### src/rtl/logic_rs_if.sv
// Dispatch, CDB snoop and result handshake bundle for the logic reservation station.
// Latency: none, wires only.
// Backpressure: disp_ready throttles dispatch; res_ready throttles result drain.
interface logic_rs_if #(
  parameter int TAG_W = 4,
  parameter int DW    = 64
);
  logic             disp_valid;
  logic             disp_ready;
  logic [2:0]       disp_op;
  logic [TAG_W-1:0] disp_dest;
  logic [DW-1:0]    disp_vj;
  logic [DW-1:0]    disp_vk;
  logic             disp_qj_v;
  logic             disp_qk_v;
  logic [TAG_W-1:0] disp_qj;
  logic [TAG_W-1:0] disp_qk;

  logic             cdb_valid;
  logic [TAG_W-1:0] cdb_tag;
  logic [DW-1:0]    cdb_data;

  logic             res_valid;
  logic [TAG_W-1:0] res_tag;
  logic [DW-1:0]    res_data;
  logic             res_ready;

  // Dispatcher / CDB / arbiter side
  modport master (
    output disp_valid, disp_op, disp_dest, disp_vj, disp_vk,
    output disp_qj_v, disp_qk_v, disp_qj, disp_qk,
    input  disp_ready,
    output cdb_valid, cdb_tag, cdb_data,
    input  res_valid, res_tag, res_data,
    output res_ready
  );

  // Reservation station side
  modport slave (
    input  disp_valid, disp_op, disp_dest, disp_vj, disp_vk,
    input  disp_qj_v, disp_qk_v, disp_qj, disp_qk,
    output disp_ready,
    input  cdb_valid, cdb_tag, cdb_data,
    output res_valid, res_tag, res_data,
    input  res_ready
  );
endinterface

### src/rtl/logic_rs.sv
// logic_unit: 64-bit bitwise function unit.
// Latency: combinational.
// Backpressure: none.
module logic_unit (
  input  logic [2:0]  op,
  input  logic [63:0] a,
  input  logic [63:0] b,
  output logic [63:0] y
);
  // Opcode decode: 0 AND, 1 OR, 2 XOR, 3 NOR, 4 NAND, 5 XNOR, 6 ANDN (a & ~b), 7 pass a
  always_comb begin
    y = '0;
    case (op)
      3'd0:    y = a & b;
      3'd1:    y = a | b;
      3'd2:    y = a ^ b;
      3'd3:    y = ~(a | b);
      3'd4:    y = ~(a & b);
      3'd5:    y = ~(a ^ b);
      3'd6:    y = a & ~b;
      default: y = a;
    endcase
  end
endmodule

// logic_rs: reservation station plus execute stage for the logic unit, snooping the CDB.
// Latency: dispatch with ready operands in cycle T gives res_valid in T+2; 1 op/cycle sustained.
// Backpressure: disp_ready low when all entries busy; result held while res_ready is low.
module logic_rs #(
  parameter int N_ENT = 4,
  parameter int TAG_W = 4,
  parameter int DW    = 64   // logic_unit is 64 bits wide; DW must stay 64
) (
  input  logic                    clk,
  input  logic                    rst_n,
  logic_rs_if.slave               rs,
  output logic [$clog2(N_ENT):0]  busy_cnt
);
  localparam int IDX_W = $clog2(N_ENT);
  localparam int CNT_W = IDX_W + 1;

  typedef struct packed {
    logic             busy;
    logic [2:0]       op;
    logic [TAG_W-1:0] dest;
    logic [DW-1:0]    vj;
    logic [DW-1:0]    vk;
    logic             qj_v;
    logic             qk_v;
    logic [TAG_W-1:0] qj;
    logic [TAG_W-1:0] qk;
  } ent_t;

  ent_t             ent_q [N_ENT];
  ent_t             new_ent;
  logic             free_hit;
  logic [IDX_W-1:0] free_idx;
  logic             iss_hit;
  logic [IDX_W-1:0] iss_idx;
  logic             disp_fire;
  logic             can_issue;
  logic             issue_fire;
  logic [63:0]      lu_y;
  logic             res_valid_q;
  logic [TAG_W-1:0] res_tag_q;
  logic [DW-1:0]    res_data_q;
  logic [CNT_W-1:0] cnt_q;

  // Lowest-index free entry and lowest-index ready entry, both from registered state only
  always_comb begin
    free_hit = 1'b0;
    free_idx = '0;
    iss_hit  = 1'b0;
    iss_idx  = '0;
    for (int i = N_ENT - 1; i >= 0; i--) begin
      if (!ent_q[i].busy) begin
        free_hit = 1'b1;
        free_idx = IDX_W'(i);
      end
      if (ent_q[i].busy && !ent_q[i].qj_v && !ent_q[i].qk_v) begin
        iss_hit = 1'b1;
        iss_idx = IDX_W'(i);
      end
    end
  end

  assign disp_fire  = rs.disp_valid && free_hit;
  assign can_issue  = !res_valid_q || rs.res_ready;
  assign issue_fire = iss_hit && can_issue;

  // New entry image, taking operands straight off the CDB when their tag is broadcast this cycle
  always_comb begin
    new_ent      = '0;
    new_ent.busy = 1'b1;
    new_ent.op   = rs.disp_op;
    new_ent.dest = rs.disp_dest;
    new_ent.vj   = rs.disp_vj;
    new_ent.vk   = rs.disp_vk;
    new_ent.qj_v = rs.disp_qj_v;
    new_ent.qk_v = rs.disp_qk_v;
    new_ent.qj   = rs.disp_qj;
    new_ent.qk   = rs.disp_qk;
    if (rs.disp_qj_v && rs.cdb_valid && (rs.disp_qj == rs.cdb_tag)) begin
      new_ent.vj   = rs.cdb_data;
      new_ent.qj_v = 1'b0;
    end
    if (rs.disp_qk_v && rs.cdb_valid && (rs.disp_qk == rs.cdb_tag)) begin
      new_ent.vk   = rs.cdb_data;
      new_ent.qk_v = 1'b0;
    end
  end

  logic_unit u_lu (
    .op (ent_q[iss_idx].op),
    .a  (ent_q[iss_idx].vj),
    .b  (ent_q[iss_idx].vk),
    .y  (lu_y)
  );

  // Entry state: free on issue, capture pending operands from the CDB, fill on dispatch
  always_ff @(posedge clk or negedge rst_n) begin
    if (!rst_n) begin
      for (int i = 0; i < N_ENT; i++) ent_q[i] <= '0;
    end else begin
      for (int i = 0; i < N_ENT; i++) begin
        if (issue_fire && (iss_idx == IDX_W'(i))) begin
          ent_q[i].busy <= 1'b0;
        end else if (ent_q[i].busy) begin
          if (rs.cdb_valid && ent_q[i].qj_v && (ent_q[i].qj == rs.cdb_tag)) begin
            ent_q[i].vj   <= rs.cdb_data;
            ent_q[i].qj_v <= 1'b0;
          end
          if (rs.cdb_valid && ent_q[i].qk_v && (ent_q[i].qk == rs.cdb_tag)) begin
            ent_q[i].vk   <= rs.cdb_data;
            ent_q[i].qk_v <= 1'b0;
          end
        end else if (disp_fire && (free_idx == IDX_W'(i))) begin
          ent_q[i] <= new_ent;
        end
      end
    end
  end

  // Result register: load on issue (back-to-back with an accept), otherwise drop on accept
  always_ff @(posedge clk or negedge rst_n) begin
    if (!rst_n) begin
      res_valid_q <= 1'b0;
      res_tag_q   <= '0;
      res_data_q  <= '0;
    end else if (issue_fire) begin
      res_valid_q <= 1'b1;
      res_tag_q   <= ent_q[iss_idx].dest;
      res_data_q  <= lu_y;
    end else if (rs.res_ready) begin
      res_valid_q <= 1'b0;
    end
  end

  // Occupancy count: dispatch adds one, issue removes one
  always_ff @(posedge clk or negedge rst_n) begin
    if (!rst_n) begin
      cnt_q <= '0;
    end else if (disp_fire && !issue_fire) begin
      cnt_q <= cnt_q + CNT_W'(1);
    end else if (!disp_fire && issue_fire) begin
      cnt_q <= cnt_q - CNT_W'(1);
    end
  end

  assign rs.disp_ready = free_hit;
  assign rs.res_valid  = res_valid_q;
  assign rs.res_tag    = res_tag_q;
  assign rs.res_data   = res_data_q;
  assign busy_cnt      = cnt_q;
endmodule

### src/flat_wrapper.sv
// flat-port wrapper written by rule: the top's interface ports become plain ports
module logic_rs_flat 
#(
  parameter int N_ENT = 4,
  parameter int TAG_W = 4,
  parameter int DW    = 64                                                 
)
  (clk, rst_n, busy_cnt, rs_disp_valid, rs_disp_op, rs_disp_dest, rs_disp_vj, rs_disp_vk, rs_disp_qj_v, rs_disp_qk_v, rs_disp_qj, rs_disp_qk, rs_disp_ready, rs_cdb_valid, rs_cdb_tag, rs_cdb_data, rs_res_valid, rs_res_tag, rs_res_data, rs_res_ready);
  logic_rs_if #(.TAG_W(TAG_W), .DW(DW)) rs_i ();
  input  logic clk;
  input  logic rst_n;
  output logic [$clog2(N_ENT):0] busy_cnt;
  input wire logic [$bits(rs_i.disp_valid)-1:0] rs_disp_valid;
  input wire logic [$bits(rs_i.disp_op)-1:0] rs_disp_op;
  input wire logic [$bits(rs_i.disp_dest)-1:0] rs_disp_dest;
  input wire logic [$bits(rs_i.disp_vj)-1:0] rs_disp_vj;
  input wire logic [$bits(rs_i.disp_vk)-1:0] rs_disp_vk;
  input wire logic [$bits(rs_i.disp_qj_v)-1:0] rs_disp_qj_v;
  input wire logic [$bits(rs_i.disp_qk_v)-1:0] rs_disp_qk_v;
  input wire logic [$bits(rs_i.disp_qj)-1:0] rs_disp_qj;
  input wire logic [$bits(rs_i.disp_qk)-1:0] rs_disp_qk;
  output wire logic [$bits(rs_i.disp_ready)-1:0] rs_disp_ready;
  input wire logic [$bits(rs_i.cdb_valid)-1:0] rs_cdb_valid;
  input wire logic [$bits(rs_i.cdb_tag)-1:0] rs_cdb_tag;
  input wire logic [$bits(rs_i.cdb_data)-1:0] rs_cdb_data;
  output wire logic [$bits(rs_i.res_valid)-1:0] rs_res_valid;
  output wire logic [$bits(rs_i.res_tag)-1:0] rs_res_tag;
  output wire logic [$bits(rs_i.res_data)-1:0] rs_res_data;
  input wire logic [$bits(rs_i.res_ready)-1:0] rs_res_ready;
  assign rs_i.disp_valid = rs_disp_valid;
  assign rs_i.disp_op = rs_disp_op;
  assign rs_i.disp_dest = rs_disp_dest;
  assign rs_i.disp_vj = rs_disp_vj;
  assign rs_i.disp_vk = rs_disp_vk;
  assign rs_i.disp_qj_v = rs_disp_qj_v;
  assign rs_i.disp_qk_v = rs_disp_qk_v;
  assign rs_i.disp_qj = rs_disp_qj;
  assign rs_i.disp_qk = rs_disp_qk;
  assign rs_disp_ready = rs_i.disp_ready;
  assign rs_i.cdb_valid = rs_cdb_valid;
  assign rs_i.cdb_tag = rs_cdb_tag;
  assign rs_i.cdb_data = rs_cdb_data;
  assign rs_res_valid = rs_i.res_valid;
  assign rs_res_tag = rs_i.res_tag;
  assign rs_res_data = rs_i.res_data;
  assign rs_i.res_ready = rs_res_ready;
  logic_rs #(.N_ENT(N_ENT), .TAG_W(TAG_W), .DW(DW)) u_core (.clk(clk), .rst_n(rst_n), .rs(rs_i), .busy_cnt(busy_cnt));
endmodule
### config.mk
export PLATFORM = asap7
export DESIGN_NAME = logic_rs_flat
export DESIGN_NICKNAME = d
export VERILOG_FILES = /design/src/rtl/logic_rs_if.sv /design/src/rtl/logic_rs.sv /design/src/flat_wrapper.sv
export SDC_FILE = /design/constraint.sdc
export NUM_CORES = 2
export LEC_CHECK = 0
export CAP_MARGIN = 10
export CORE_ASPECT_RATIO = 0.7
export CORE_UTILIZATION = 36
export CORNER = BC
export DETAILED_ROUTE_END_ITERATION = 7
export DONT_BUFFER_PORTS = 1
export HOLD_SLACK_MARGIN = 3.0
export PLACE_DENSITY_LB_ADDON = 0.2
export SKIP_LAST_GASP = 1
export SLEW_MARGIN = 20
export SYNTH_ARGS = -nofsm -noshare
export SYNTH_HDL_FRONTEND = slang
export SYNTH_SLANG_ARGS = --single-unit
### constraint.sdc
# times in ps, capacitances in fF
create_clock -name clk -period 870 [get_ports clk]
set_clock_uncertainty 20 [all_clocks]
set_input_delay 0 -clock clk [delete_from_list [all_inputs] [get_ports clk]]
set_output_delay 0 -clock clk [all_outputs]
set_load 2 [all_outputs]
== Word level (Yosys, flattened, before mapping) ==
Cells that the tools add are included.

* Order comparisons: 1
* Reduce and logical (&&, ||, !) cells: 73
* $add $sub $neg: 2
* Bitwise operators: 17
* Multiplexer cells: 60
* Eq/ne operators: 30

{| class="wikitable"
|+ Operator list
! operator !! count
|-
| two-way mux 64 bit || 10
|-
| two-way mux 146 bit || 4
|-
| two-way mux 130 bit || 4
|-
| one-hot mux 64 bit (7 select lines) || 1
|-
| binary-select mux 146 bit (select 2 bit) || 1
|-
| two-way mux 145 bit || 2
|-
| inverter 64 bit || 4
|-
| bitwise AND 64 bit || 2
|-
| OR 64 bit || 1
|-
| XOR 64 bit || 1
|-
| == test 4 bit || 10
|-
| logical AND 1 bit || 40
|-
| AND reduction 3 bit || 12
|-
| two-way mux 8 bit || 4
|-
| two-way mux 1 bit || 24
|-
| two-way mux 2 bit || 8
|-
| != test 2 bit, second input constant || 8
|-
| nonzero test 2 bit || 6
|-
| zero test 1 bit || 11
|-
| == test 3 bit, second input constant || 3
|-
| == test 2 bit, second input constant || 4
|-
| inverter 1 bit || 8
|-
| == test 3 x 2 -> 1 bit, second input constant || 2
|-
| two-way mux 3 bit || 2
|-
| other kinds (9) || 11
|}

* Logic and storage cells: 223
* Output and inout bits: 73
* Bits of input ports: 218
* Register bits after elaboration: 656

== Longest topological paths before layout ==
* Depth in word-level cells: 14
* Gate-level depth with buffers: 11
* Mapped depth without buffers: 9

== Hierarchy ==
A second synthesis with hierarchy kept.

* Cell total of the unflattened synthesis: 5465
* Area, all modules: 709.754 µm²

{| class="wikitable"
|+ Modules (own cells, without submodules)
! module !! instances !! seq. area each (µm²) !! cells each !! area an instance (µm²)
|-
| logic_rs || 1 || 248.676 || 4630 || 625.409
|-
| logic_unit || 1 || 0.000 || 835 || 84.345
|}

== Worst setup path after synthesis ==
OpenSTA, ideal clock, no wires.

* Kind: register to register
* Start: register u_core.ent_q[447] (netlist bit)
* End: register u_core.cnt_q[2] (netlist: u_core.busy_cnt[2])
* Stages on the path, launching flop included: 12
* Setup slack: 566.4 ps
* Clock period less this slack: 303.6 ps
* Data required time: 835.3 ps
* Data arrival time: 269.0 ps
* Path buffers: 2
* Library setup time: 14.7 ps
* Cells stage by stage: DFFASRHQNx1 INVx1 OR3x1 AND2x2 AO21x1 BUFx2 BUFx2 AND2x2 FAx1 AND3x1 AO21x1 XNOR2x2

* Longest elaborated chain between the ends: 8
* Elaborated cells on any way between the ends: 10
* Those cells by class: mux (2); reduce/logical (8)

{| class="wikitable"
|+ Ends and longest elaborated chain
! what !! RTL line !! RTL
|-
| start: declaration || logic_rs.sv:54 || <nowiki>ent_t ent_q [N_ENT];</nowiki>
|-
| start signal: indexed assignment || logic_rs.sv:138 || <nowiki>ent_q[i] <= new_ent;</nowiki>
|-
| zero test 1 bit * || logic_rs.sv:80 || <nowiki>if (ent_q[i].busy && !ent_q[i].qj_v && !ent_q[i].qk_v) begin</nowiki>
|-
| logical AND 1 bit * (2 in a row) || logic_rs.sv:80 ||
|-
| two-way mux 1 bit * || logic_rs.sv:80 ||
|-
| logical AND 1 bit * || logic_rs.sv:89 || <nowiki>assign issue_fire = iss_hit && can_issue;</nowiki>
|-
| zero test 1 bit || logic_rs.sv:163 || <nowiki>end else if (disp_fire && !issue_fire) begin</nowiki>
|-
| logical AND 1 bit || logic_rs.sv:163 ||
|-
| two-way mux 3 bit or nonzero test 2 bit (tied branches) || - ||
|-
| end signal: assignment || logic_rs.sv:164 || <nowiki>cnt_q <= cnt_q + CNT_W'(1);</nowiki>
|-
| end signal: assignment || logic_rs.sv:166 || <nowiki>cnt_q <= cnt_q - CNT_W'(1);</nowiki>
|-
| end: declaration || logic_rs.sv:67 || <nowiki>logic [CNT_W-1:0] cnt_q;</nowiki>
|}

Mark *: on every way between the ends. The rest lies on a longest branch, timed or not.
A chain may end at the register's enable or synchronous reset.

== Final worst setup path ==
* Start: register u_core.ent_q[583] (netlist bit)
* End: register u_core.res_data_q[11] (netlist: u_core.rs.res_data[11])

* Longest elaborated chain between the ends: 10
* Elaborated cells on any way between the ends: 25
* Those cells by class: eq/ne (6); mux (6); bitwise (9); reduce/logical (4)

{| class="wikitable"
|+ Ends and longest elaborated chain
! what !! RTL line !! RTL
|-
| logical AND 1 bit * (2 in a row) || logic_rs.sv:80 ||
|-
| two-way mux 2 bit || logic_rs.sv:80 ||
|-
| inverter 2 -> 3 bit (not written as such) || logic_rs.sv:114, logic_rs.sv:115, logic_rs.sv:116 ||
|-
| binary-select mux 146 bit (select 2 bit) || logic_rs.sv:114, logic_rs.sv:115, logic_rs.sv:116 ||
|-
| two-way mux 145 bit (2 in a row) || - ||
|-
| inverter 64 bit, or another cell as far along || logic_rs.sv:20 || <nowiki>3'd6: y = a & ~b;</nowiki>
|-
| bitwise AND 64 bit, or another cell as far along || logic_rs.sv:20 ||
|-
| one-hot mux 64 bit (7 select lines) || logic_rs.sv:13 || <nowiki>case (op)</nowiki>
|-
| end signal: assignment || logic_rs.sv:153 || <nowiki>res_data_q <= lu_y;</nowiki>
|-
| end: declaration || logic_rs.sv:66 || <nowiki>logic [DW-1:0] res_data_q;</nowiki>
|}

Mark *: on every way between the ends. The rest lies on a longest branch, timed or not. The select of a mux whose other input is x is not followed.

==> metrics.md <==
| Metric | Value |
|---|---|
| Status | completed |
| Final hold slack | ~5.3 ps |
| VDD IR max | roughly 0.0073 V |
| Synth cell types | 42 |
| CTS tree | done |
| Pwr Density | about 13000 nW/µm² |
| Worst EP arrival | approximately 620 ps |
| Critical Path RT | 902 ps |
| Total gr overflow | 0 |
| Design Area, Final | 815 µm² |
| Clock sinks | between 600 and 700 |
| Mapped Area | about 640 µm² |
| GPL Wtd Cong | approximately 0.57 |
| Crit end category | flop |
| Vias in the first global route | ~47000 |
| Die ar. | around 2000 µm² |
| Fin. Hold Viols | 0 |
| Ant. Diodes | 0 |
| Crit-path max FO | approximately 70 |
| Synth Register Bits | between 600 and 700 |
| H-tree lvl count | 2 |
| Most frequent cells in the layout | BUFx2 (1835), DFFASRHQNx1 (656), TIEHIx1 (656) |
| First-pass GRT wire length | 31.5 mm |
| CTS Buf Count | 38 |
| Root cell of the clock tree | BUFx16f |
| Syn_area_per_cell | approximately 0.14 µm² |
| Post-DP HPWL | roughly 13 mm |
| Final Power | around 0.011 W |
| Share of layout cells above drive strength 1 | a little under half |
| Max_slew headroom | about 11% |
| Setup TNS | 0 ps |
| Commonest non-fill, non-tap cell in the layout | BUFx2 |
| Cell count after synthesis | between 4000 and 5000 |
| Final worst path period share | 67.7% |
| WL per Instance | 3.25 µm |
| Peak Freq | 1700 MHz |
| Syn-to-layout area delta | 27.0% |
| Die Y | approximately 37 µm |
| DRC Markers | 0 |
| Synth warnings | 1 |
| Filler cell count | roughly 9200 |
| Dpl cell area | 657 µm² |
| Via/cell ratio | about 8.4 |
| Seq/Total Area, Yosys | roughly 39% |
| CP Launch Type | flop |
| Number of port buffers | 0 |
| Worst-case clock buffer depth | 3 |
| Final WL | 23.2 mm |
| Final setup vio count | 0 |
| Drt pass-1 iters | 5 |
| Final antenna-violating net count | 0 |
| Reg clk slew, reported paths | between 15 and 20 ps |
| Min-Delay Path Class | input port to flop |
| Largest net degree at the start of global routing | 210 |
| RSZ-0062 raised after global routing | false |
| Initial Util | between 30% and 40% |
| Final Max Slew Viols | 0 |
| Max Cap Viol | 0 |
| Slew @ Worst Pin | about 280 ps |
| Setup Crit Path Kind | flop to flop |
| Vias post-DR | 59800 |
| Leakage power | 417 nW |
| Core Area | between 1500 and 2000 µm² |
| Final nets | around 6900 |
| FP Rows | 130 |
| GRT Total Usage | a little over an eighth |
| DRT iter0 DRCs | ~2200 |
| DIE WIDTH | between 50 and 60 µm |
| Final min period | 589 ps |
| Worst-Skew Late Latency | approximately 74 ps |
| Ports | between 200 and 300 |
-- kinds of logic after synthesis --
kind of cell | after synthesis | synth area share, %
simple gates | 1634 | 23.4
compound gates | 1535 | 29.8
buf+inv | 684 | 7.05
flops | 656 | 38.7
xor+xnor | 38 | 0.950
fa+ha+maj | 1 | 0.0318
other cells | 1 | 0.00682
-- critical path, cell delays in order (launching register included) --
cell	delay (ps)
DFFASRHQNx1	125
INVx2	14
AND3x1	20
OR3x4	53
AO21x2	88
NAND2x2	117
BUFx3	51
OA21x2	25
AO221x1	17
AO32x1	18
-- routing by layer --
layer	up-vias	routed length, µm	share of wire (%)	track usage, %
M1	20300	-	-	-
M2	33500	8560	37	33.7
M3	5469	10700	46	25.5
M4	465	3460	15	4.04
M5	0	505	2.2	1.77
M6	0	0	0	0
M7	-	0	0	0
-- Yosys cell counts (all sizes together) --
cell / n / area share (%)
AOI21: 4 / 0.073
OR2: 198 / 2.7
AO211: 2 / 0.073
XNOR2: 4 / 0.10
OAI22: 2 / 0.045
AO22: 64 / 1.3
AND5: 3 / 0.055
AOI211: 67 / 1.8
NAND2: 115 / 1.6
AND4: 70 / 1.1
XOR2: 34 / 0.85
NOR2: 451 / 6.1
AO32: 104 / 1.9
DFFASRHQN: 656 / 39
NOR3: 66 / 1.6
OR4: 65 / 1.0
AOI22: 35 / 0.80
FA: 1 / 0.032
INV: 259 / 1.8
OAI21: 67 / 1.2
TIEHI: 1 / 0.0068
OA22: 132 / 3.0
AO21: 330 / 4.5
AO221: 511 / 12
AND3: 139 / 1.9
OA21: 201 / 3.2
OA33: 1 / 0.023
OA211: 15 / 0.27
OR3: 74 / 1.0
AND2: 453 / 6.2
BUF: 425 / 5.3
-- through the flow --
stage	utilization [%]	setup WS (ps)	instances
3_3_place_gp	37.1	297	5230
2_1_floorplan	-	566	5204
6_report	46.0	281	7138
5_1_grt	46.0	276	7138
4_1_cts	42.7	289	6361
3_5_place_dp	37.1	295	5231
-- report_power, final --
group	internal, W	switching (W)	leakage (nW)	total (W)
clock	0.000703	0.000449	21.4	0.00115
sequential	0.00202	0.000404	76.7	0.00243
combinational	0.00360	0.00374	319	0.00734
total	0.00633	0.00459	417	0.0109
-- registers in the layout (all words and copies together) (netlist names) --
name,flops
u_core.ent_q,584
u_core.rs.res_data,64
u_core.rs.res_tag,4
u_core.busy_cnt,3
u_core.rs.res_valid,1
-- area by class of cell --
| type | count | area (µm²) | share of cell area, % |
|---|---|---|---|
| clock inverter | 6 | 0.758 | 0.0930 |
| multi-input combinational | 3208 | 349 | 42.8 |
| inverter | 259 | 11.4 | 1.40 |
| tap | 392 | 11.4 | 1.40 |
| tie | 656 | 28.7 | 3.52 |
| clock buffer | 62 | 20.6 | 2.52 |
| timing repair buffer | 1899 | 145 | 17.8 |
| sequential | 656 | 249 | 30.5 |
-- worst paths after layout --
| path | from | end | slack (ps) | depth (start not counted) |
|---|---|---|---|---|
| max | u_core.ent_q[583] | u_core.rs.res_data[11] | 281 | 9 |
| min | rs_disp_vk[51] | u_core.ent_q[61] | 5 | 8 |
| max reg2reg | u_core.ent_q[583] | u_core.rs.res_data[11] | 281 | 9 |
| min reg2reg | u_core.ent_q[470] | u_core.ent_q[470] | 31 | 2 |
| max in group asynchronous | rst_n | u_core.ent_q[234] | 499 | 13 |
| min in group asynchronous | rst_n | u_core.ent_q[416] | 15 | 9 |
-- timing repair --
item                                   4_1_cts  5_1_grt
endpoints found under the hold margin     1078      492
setup buffers                                0        0
hold buffers                              1062      767
No activity file was read; power rests on OpenSTA's default activity.
